--- config.mk ---
export PLATFORM = asap7
export DESIGN_NAME = cram_sequencer
export DESIGN_NICKNAME = d
export VERILOG_FILES = /design/src/rtl/cram_pkg.sv /design/src/rtl/cram_stack.sv /design/src/rtl/cram_sequencer.sv
export SDC_FILE = /design/constraint.sdc
export NUM_CORES = 1
export LEC_CHECK = 0
export BUFFER_PORTS_ARGS = -buffer_cell BUFx2_ASAP7_75t_R
export CORE_MARGIN = 1
export CORE_UTILIZATION = 50
export CORNER = BC
export CTS_CLUSTER_DIAMETER = 20
export DETAILED_ROUTE_END_ITERATION = 6
export PLACE_DENSITY = 0.79
export RECOVER_POWER = 100
export SETUP_SLACK_MARGIN = 40.0
export SLEW_MARGIN = 0
export SYNTH_ARGS = -nofsm -noshare
export SYNTH_HDL_FRONTEND = slang
export SYNTH_SLANG_ARGS = --single-unit
--- constraint.sdc ---
# times in ps, capacitances in fF
create_clock -name clk -period 250 [get_ports clk]
set_input_delay 25 -clock clk [delete_from_list [all_inputs] [get_ports clk]]
set_output_delay 25 -clock clk [all_outputs]
set_load 5 [all_outputs]
--- src/rtl/cram_pkg.sv ---
// Shared constants and the next-address source encoding for the CRAM sequencer.
package cram_pkg;

   localparam int          ADR_W           = 11;
   localparam logic [10:0] FORCE_ADR       = 11'o1777;
   localparam int          STACK_DEPTH_DEF = 16;

   typedef enum logic [2:0] {
      FORCE,
      HOLD,
      RET,
      DRAM,
      DISP,
      SKIP,
      JUMP
   } nxt_src_e;

endpackage

--- src/rtl/cram_stack.sv ---
// Return-address call stack: push, pop and replace-top, with sticky overflow and
// underflow flags. An empty stack reads its top as zero.
module cram_stack
   import cram_pkg::*;
#(
   parameter int DEPTH = STACK_DEPTH_DEF,
   parameter int W     = ADR_W
) (
   input  logic         clk,
   input  logic         reset,
   input  logic         push,
   input  logic         pop,
   input  logic         replace,
   input  logic [W-1:0] din,
   output logic [W-1:0] top,
   output logic [4:0]   depth,
   output logic         ovf,
   output logic         unf
);

   localparam int         PTR_W = (DEPTH > 1) ? $clog2(DEPTH) : 1;
   localparam logic [4:0] FULL  = 5'(DEPTH);

   logic [W-1:0]     mem_q [DEPTH];
   logic [4:0]       depth_q, depth_d;
   logic             ovf_q, ovf_d;
   logic             unf_q, unf_d;
   logic             wr_en;
   logic [PTR_W-1:0] wr_idx;
   logic [PTR_W-1:0] top_idx;

   always_comb begin
      top_idx = PTR_W'(depth_q - 5'd1);
      depth_d = depth_q;
      ovf_d   = ovf_q;
      unf_d   = unf_q;
      wr_en   = 1'b0;
      wr_idx  = top_idx;
      // Replace on an empty stack is an underflow that still lands in entry 0.
      if (replace) begin
         wr_en = 1'b1;
         if (depth_q == 5'd0) begin
            unf_d   = 1'b1;
            wr_idx  = '0;
            depth_d = 5'd1;
         end
      end else if (push) begin
         if (depth_q == FULL) begin
            ovf_d = 1'b1;
         end else begin
            wr_en   = 1'b1;
            wr_idx  = PTR_W'(depth_q);
            depth_d = depth_q + 5'd1;
         end
      end else if (pop) begin
         if (depth_q == 5'd0) begin
            unf_d = 1'b1;
         end else begin
            depth_d = depth_q - 5'd1;
         end
      end
   end

   always_ff @(posedge clk) begin
      if (reset) begin
         depth_q <= 5'd0;
         ovf_q   <= 1'b0;
         unf_q   <= 1'b0;
      end else begin
         depth_q <= depth_d;
         ovf_q   <= ovf_d;
         unf_q   <= unf_d;
      end
   end

   // NOTE: stack storage has no reset; entries above depth_q are never read.
   always_ff @(posedge clk) begin
      if (wr_en && !reset) begin
         mem_q[wr_idx] <= din;
      end
   end

   assign top   = (depth_q == 5'd0) ? '0 : mem_q[top_idx];
   assign depth = depth_q;
   assign ovf   = ovf_q;
   assign unf   = unf_q;

endmodule

--- src/rtl/cram_sequencer.sv ---
// CRAM next-address sequencer: prioritised source select feeding the cradr
// register, with a call stack for subroutine return dispatch.
module cram_sequencer #(
   parameter int STACK_DEPTH = cram_pkg::STACK_DEPTH_DEF,
   parameter int ADR_W       = cram_pkg::ADR_W
) (
   input  logic             clk,
   input  logic             reset,
   input  logic             clkForce1777,
   input  logic             stall,
   input  logic [ADR_W-1:0] j,
   input  logic             call,
   input  logic             ret,
   input  logic             dispEn,
   input  logic [3:0]       dispIn,
   input  logic             dramEn,
   input  logic [9:0]       DRAMj,
   input  logic             skipEn,
   input  logic             skipTrue,
   output logic [ADR_W-1:0] cradr,
   output logic [4:0]       stackDepth,
   output logic             stackErr
);

   cram_pkg::nxt_src_e src;
   logic [ADR_W-1:0]   cradr_q, cradr_d;
   logic [ADR_W-1:0]   stk_top;
   logic               stk_push, stk_pop, stk_replace;
   logic               stk_ovf, stk_unf;

   always_comb begin
      if (clkForce1777)  src = cram_pkg::FORCE;
      else if (stall)    src = cram_pkg::HOLD;
      else if (ret)      src = cram_pkg::RET;
      else if (dramEn)   src = cram_pkg::DRAM;
      else if (dispEn)   src = cram_pkg::DISP;
      else if (skipEn)   src = cram_pkg::SKIP;
      else               src = cram_pkg::JUMP;
   end

   // Addresses are formed by OR only, so the microcode never sees a carry.
   always_comb begin
      cradr_d = j;
      unique case (src)
         cram_pkg::FORCE: cradr_d = ADR_W'(cram_pkg::FORCE_ADR);
         cram_pkg::HOLD:  cradr_d = cradr_q;
         cram_pkg::RET:   cradr_d = stk_top | j;
         cram_pkg::DRAM:  cradr_d = {j[ADR_W-1:10], DRAMj};
         cram_pkg::DISP:  cradr_d = j | ADR_W'(dispIn);
         cram_pkg::SKIP:  cradr_d = j | ADR_W'(skipTrue);
         default:         cradr_d = j;
      endcase
   end

   // A trap saves the interrupted address; a stall freezes the stack entirely.
   always_comb begin
      stk_push    = clkForce1777 || (!stall && call && !ret);
      stk_pop     = !clkForce1777 && !stall && ret && !call;
      stk_replace = !clkForce1777 && !stall && ret && call;
   end

   // NOTE: sequential state uses non-blocking assignments only.
   always_ff @(posedge clk) begin
      if (reset) begin
         cradr_q <= '0;
      end else begin
         cradr_q <= cradr_d;
      end
   end

   cram_stack #(
      .DEPTH (STACK_DEPTH),
      .W     (ADR_W)
   ) u_stack (
      .clk     (clk),
      .reset   (reset),
      .push    (stk_push),
      .pop     (stk_pop),
      .replace (stk_replace),
      .din     (cradr_q),
      .top     (stk_top),
      .depth   (stackDepth),
      .ovf     (stk_ovf),
      .unf     (stk_unf)
   );

   assign cradr    = cradr_q;
   assign stackErr = stk_ovf | stk_unf;

endmodule

==> results.md, run 1 <==
* Worst setup margin at -10.9 ps
* Hold endpoint: cradr[7]
* Pwr dens at 29600 nW/µm²
* Combinational power share at 0.368
* Area of the multi-input gates at between 80 and 90 µm²
* Global Route Usage Sum at 0.130
* Share of cells above drive strength 1 at 0.421
* Dominant cells by area after synthesis: DFFHQNx1 37%, AOI21x1 13%, AND4x1 6.4%, BUFx2 4.0%, OA21x2 4.0%
* Later-pin clock latency in the skew report at about 66 ps
* Max Freq at 3.83 GHz
* Largest net degree at the start of global routing at 40
* H-Tree Level Count at 4
* R2R Setup Slk at -11 ps
* Critical path's slowest cell: DFFHQNx2
* Hold path depth at 3
* Gr ovfl total at 0
* Cell-internal power at around 3.7 mW
* Crit path launch type: register
* Failing checks: negative setup slack
* Largest family of logic cells by synthesized area: compound AO/OA/AOI/OAI gates
* I/O Buffers at 51
* DRT Pass-1 Iters at 7
* Clk network pwr share at 0.188
* IO Pins at 52
* Worst Path Buf+Inv at 5
* Reg2reg start: u_stack.depth[1]
* Core footprint at 300 µm²
* Register bit total from synthesis at around 190
* Pleak at 132 nW
* Period utilization at 1.04
* CTS Buffer Depth at 2
* Root buffer cell: BUFx4
* Critical path required time at ~300 ps
* Ant. Diodes at 0
* Clk_skew at ~6 ps
* Hold violation count in the final report at 0
* Worst Hold Launch: j[7]
* Simple-gate area share of the yosys netlist at 0.207
* Layout area overhead at 26.5%
* Syn nets at ~1200
* Setup violations, final at 60
* Worst EP arrival at roughly 310 ps
* WL/cell at 3.09 µm
* Die H at between 15 and 20 µm
* Compound-Gate Fraction of Synth Area at 0.331
* Reg power frac at 0.444
* Reg-to-reg endpoint: u_stack.mem_q[15][5]
* CTS tree: built
* Worst ir drop on vdd at 0.00934 V
* Fin Setup TNS at -151 ps
* Clock tree sinks at roughly 190
* Worst-path clk slew at between 15 and 20 ps
* Number of global-route vias before repair at 10900
* Routability cong. at 0.619
* Commonest non-fill, non-tap cell in the layout: DFFHQNx1
* Drt initial violations at ~380
* Async S/R FF share, synth at 0
* Outcome: finished, violations left
* Post-synth top area cell: DFFHQNx1
* Most frequent cells in the layout: 189 x DFFHQNx1, 173 x AOI21x1, 95 x AND4x1
* Netlist cell types at 40
* Avg Vias per Cell at between 8 and 9
* Hold Crit Class: in -> reg
* Period minus WS final at 261 ps
* Post-Syn Instances at 1121
* Post-synthesis sequential area ratio at 0.374
* Adder-cell share of the synthesized area at 0
* Placed inst area at ~160 µm²
* Max_cap viols at 0
* Post-synthesis xor/xnor area fraction at 0.00212
* Count of pins over their slew limit at 0
* WL final at about 4500 µm
* Row count at 64
* Worst slew margin relative to its limit at 0.728
* WL M4 at ~770 µm
* Worst Path Max Fanout at 7
* Most used cell, CP: BUFx6f
* Cells along the critical path: BUFx6f > NAND2x2 > AOI211x1 > BUFx3 > OR3x2 > AOI211x1 > BUFx6f > BUFx6f > NAND2x2 > BUFx6f > AOI21x1
* CP Capture Type: register
* Synth top area share at 0.374
* Initial Utilization at 0.505
* FF/Latch Area at ~57 µm²
* R2R cell count at 11
* Post-DP HPWL at about 2700 µm
* Crit-path max cell delay at between 50 and 60 ps
* Synth warn at 1
* DRC violations left at 0
* WL M3 at between 2000 and 2500 µm
* DIE AREA at approximately 380 µm²
* RSZ-0062 raised after global routing: true
* Nets at between 1000 and 1500
* Via count at roughly 13000
* Switching share of power at 0.339
* Mapped Area at between 150 and 200 µm²
* Global-route wire length before repair at between 6000 and 7000 µm
* Synthesized area per cell at 0.135 µm²
* WL M2 at 1330 µm
* Net switching power figure at 1.92 mW
* Synth Flop Type: DFFHQNx1
* CP delay by family, top: buffers and inverters
* Core Util, Final at 0.639
* CTS Buf Count at 17
* Pre-CTS WS at -2.33 ps
* Worst-Margin Slew at 87.0 ps
* Final instance area at 191 µm²
* Die width at around 19 µm
* WS Path Type: reg -> reg
* DRT antenna net count at 0
* Filler cells at between 1000 and 1500
## worst max-delay path by stage
stage	slack (ps)	endpoint	start	cells after the start
floorplan	11	u_stack.mem_q[0][1]	u_stack.depth[1]	10
global placement	-1	cradr[3]	u_stack.depth[1]	9
detailed placement	-2	u_stack.mem_q[13][9]	u_stack.depth[1]	8
CTS	10	u_stack.mem_q[4][1]	u_stack.depth[0]	10
global route	-10	u_stack.mem_q[15][5]	u_stack.depth[1]	11
finish	-11	u_stack.mem_q[15][5]	u_stack.depth[1]	11
## power groups by stage
stage	clock (mW)	combinational [mW]	sequential (mW)
after detailed placement	0	1.70	2.55
after floorplan	0	1.45	2.50
final	1.06	2.08	2.52
after CTS	1.05	1.90	2.51
after global routing	1.08	2.13	2.54
after global placement	0	1.68	2.54
## worst reg2reg max path: cells and delay by family (launching register included)
family	cells	stage delay, ps
buf+inv	5	98
flops	1	54
simple gates	3	50
compound gates	3	45
## logic make-up after synthesis
| family | Yosys count |
|---|---|
| flops | 194 |
| simple gates | 325 |
| compound gates | 422 |
| buf+inv | 178 |
| xor+xnor | 2 |
## Yosys cell counts, types with 3 or more instances
| master | n |
|---|---|
| OA211x2 | 50 |
| INVx1 | 55 |
| AOI211x1 | 5 |
| AND4x1 | 95 |
| BUFx6f | 13 |
| OR3x1 | 38 |
| AO222x2 | 7 |
| DFFHQNx1 | 194 |
| AND2x2 | 35 |
| OA22x2 | 6 |
| OR2x2 | 16 |
| BUFx2 | 83 |
| OR4x1 | 6 |
| AOI221x1 | 13 |
| AND3x1 | 62 |
| AO211x2 | 4 |
| NOR2x1 | 21 |
| NAND2x1 | 38 |
| AO221x1 | 13 |
| OAI22x1 | 3 |
| OAI21x1 | 17 |
| BUFx3 | 23 |
| AO21x1 | 62 |
| NAND3x1 | 8 |
| OA31x2 | 3 |
| OA21x2 | 59 |
| BUFx4f | 3 |
| AOI21x1 | 173 |
## area by class of cell
class                   count  share of cell area
multi-input cells         755               0.446
clock inverters            12              0.0149
flip-flops and latches    194               0.296
well taps                 128              0.0195
inverters                  55              0.0141
clock buffers              20              0.0223
repair buffers            295               0.187
## repair_timing
item | 4_1_cts | 5_1_grt
hold buffers | 18 | 0
cloned | 23 | 7
setup buffers | 42 | 31
endpoints found under the setup margin | 198 | 199
endpoints found under the hold margin | 12 | 0
pin swaps | 44 | 58
resized for setup | 114 | 98
## per-stage QoR
stage	hold WS (ps)	total power, mW	std cells
4_1_cts	0.349	5.45	1421
6_report	1.65	5.66	1459
3_5_place_dp	35.2	4.25	1306
2_1_floorplan	27.9	3.95	1121
3_3_place_gp	34.9	4.23	1306
5_1_grt	0.0364	5.76	1459
## registers in the layout (all words and copies together), names as in the netlist
name and count:
u_stack.mem_q 176, cradr 11, u_stack.unf 1, u_stack.depth 5, u_stack.ovf 1
## routing by layer
metal  up-vias  GRT usage  share of wire
M1        4490          -              -
M3        1409      0.270           0.50
M4         176     0.0402           0.17
M5          10     0.0196          0.032
M2        6882      0.297           0.29
M7           -          0         0.0029
M6           6          0         0.0027
Note: power is estimated with default switching activity, not from simulation.
==> inputs of run 2 (changes only) <==
--- a/config.mk
+++ b/config.mk
@@ -6,13 +6,15 @@
 export NUM_CORES = 1
 export LEC_CHECK = 0
 export BUFFER_PORTS_ARGS = -buffer_cell BUFx2_ASAP7_75t_R
+export CELL_PAD_IN_SITES_DETAIL_PLACEMENT = 1
+export CELL_PAD_IN_SITES_GLOBAL_PLACEMENT = 2
+export CORE_ASPECT_RATIO = 1.5
 export CORE_MARGIN = 1
-export CORE_UTILIZATION = 50
+export CORE_UTILIZATION = 38
 export CORNER = BC
 export CTS_CLUSTER_DIAMETER = 20
 export DETAILED_ROUTE_END_ITERATION = 6
-export PLACE_DENSITY = 0.79
-export RECOVER_POWER = 100
+export PLACE_DENSITY = 0.85
 export SETUP_SLACK_MARGIN = 40.0
 export SLEW_MARGIN = 0
 export SYNTH_ARGS = -nofsm -noshare
==> results.md, run 2 (synthesized netlist as in run 1, its figures left out) <==
* Clk network pwr share at 0.230
* DRC violations left at 0
* FF/Latch Area at 56.7 µm²
* Core footprint at 395 µm²
* Max_cap viols at 0
* Drt initial violations at roughly 250
* CP Capture Type: register
* Most used cell, CP: BUFx6f
* Register name with the most flops: u_stack.mem_q
* Worst Path Buf+Inv at 4
* Worst slew margin relative to its limit at 0.761
* WL M4 at between 300 and 400 µm
* WL M3 at roughly 2700 µm
* CTS Buffer Depth at 2
* Avg Vias per Cell at ~8.1
* Initial Utilization at 0.383
* Die H at about 26 µm
* Net switching power figure at ~1.8 mW
* Crit-path max cell delay at between 50 and 60 ps
* WL/cell at 3.08 µm
* Worst setup margin at roughly 2.2 ps
* CTS tree: built
* DRT Pass-1 Iters at 4
* Worst ir drop on vdd at 0.0130 V
* Clock tree sinks at approximately 190
* Routability cong. at 0.597
* Switching share of power at 0.315
* Count of pins over their slew limit at 0
* CP delay by family, top: compound AO/OA/AOI/OAI gates
* Reg power frac at 0.430
* Period minus WS final at between 200 and 250 ps
* Row count at 90
* R2R Setup Slk at roughly 2.2 ps
* Hold Crit Class: in -> reg
* Clk_skew at around 9.3 ps
* Pleak at roughly 130 nW
* Crit path launch type: register
* Cell-internal power at ~4 mW
* Worst-path clk slew at between 10 and 15 ps
* Inst Count DP at about 1400
* Area of the multi-input gates at 84.3 µm²
* Commonest non-fill, non-tap cell in the layout: DFFHQNx1
* Critical path's slowest cell: DFFHQNx2
* Ant. Diodes at 0
* Gr ovfl total at 0
* Worst-Margin Slew at approximately 77 ps
* Global Route Usage Sum at 0.111
* WS Path Type: reg -> reg
* Max Freq at ~4.0 GHz
* Number of global-route vias before repair at roughly 11000
* H-Tree Level Count at 4
* Via count at about 12000
* Worst EP arrival at ~300 ps
* RSZ-0062 raised after global routing: true
* Nets at about 1300
* Outcome: complete, no violations
* I/O Buffers at 51
* Finished Layout Cells at approximately 1500
* IO Pins at 52
* Share of cells above drive strength 1 at 0.410
* Layout area overhead at 25.1%
* Die width at approximately 18 µm
* Largest net degree at the start of global routing at 28
* Hold violation count in the final report at 0
* Most frequent cells in the layout: 188 x DFFHQNx1, 173 x AOI21x1, 108 x BUFx3
* CTS Buf Count at 17
* Filler cells at roughly 2400
* Combinational power share at 0.341
* Setup violations, final at 0
* WL M2 at approximately 1500 µm
* Pwr dens at slightly above 30000 nW/µm²
* Cells along the critical path: BUFx3 > BUFx6f > OR3x1 > OA222x2 > AOI22x1 > BUFx6f > BUFx6f > AO21x1 > OA21x2
* DRT antenna net count at 0
* Critical path required time at about 300 ps
* Global-route wire length before repair at 6630 µm
* Post-DP HPWL at about 3100 µm
* WL final at 4590 µm
* Max FFs per register at 176
* Later-pin clock latency in the skew report at ~65 ps
* Pre-CTS WS at -0.983 ps
* Worst Path Max Fanout at 8
* DIE AREA at 483 µm²
* Root buffer cell: BUFx8
* Period utilization at 0.991
## run 2: repair_timing
| action | CTS | global route |
|---|---|---|
| setup buffers | 36 | 20 |
| pin swaps | 62 | 25 |
| hold buffers | 4 | 0 |
| cloned | 18 | 3 |
| endpoints found under the setup margin | 199 | 196 |
| resized for setup | 111 | 40 |
| hold endpoints to repair | 7 | 0 |
## run 2: power by group through the flow
stage	Clock, mW	Sequential (mW)	Combinational (mW)
after global routing	1.39	2.55	2.06
after detailed placement	0	2.55	1.76
after global placement	0	2.55	1.73
after CTS	1.36	2.52	1.92
after floorplan	0	2.50	1.45
final	1.35	2.52	2.00
## run 2: worst paths after layout
check,from,to,cells past startpoint
worst min register to register,u_stack.mem_q[12][2],u_stack.mem_q[12][2],1
worst min-delay path,DRAMj[4],cradr[4],3
worst max register to register,u_stack.depth[1],u_stack.mem_q[1][9],9
worst max-delay path,u_stack.depth[1],u_stack.mem_q[1][9],9
## run 2: tightest hold or removal path: stages
cell     delay, ps
BUFx2           10
AO221x1         16
OA211x2         21
## run 2: per-layer routing
layer | part of all wire | track usage
M2 | 0.32 | 0.211
M7 | 0.00022 | 0
M4 | 0.066 | 0.0132
M5 | 0.024 | 0.0283
M6 | 0 | 0
M3 | 0.59 | 0.277
## run 2: cell type report
cell class	count	area share
multi-input cells	752	0.445
clock buffers	24	0.0376
clock inverters	8	0.00470
inverters	55	0.0137
flip-flops and latches	194	0.299
well taps	180	0.0277
repair buffers	276	0.172
## run 2: through the flow
stage	utilization	hold slack, ps	TNS, ps	instance area, µm²	power, mW
finish	0.479	3.40	0	189	5.86
CTS	0.469	0.244	0	185	5.79
floorplan	-	27.9	0	154	3.95
global route	0.479	0.408	-7.31	189	6.00
detailed placement	0.422	35.2	-1.61	167	4.31
global placement	0.422	35.0	0	167	4.28
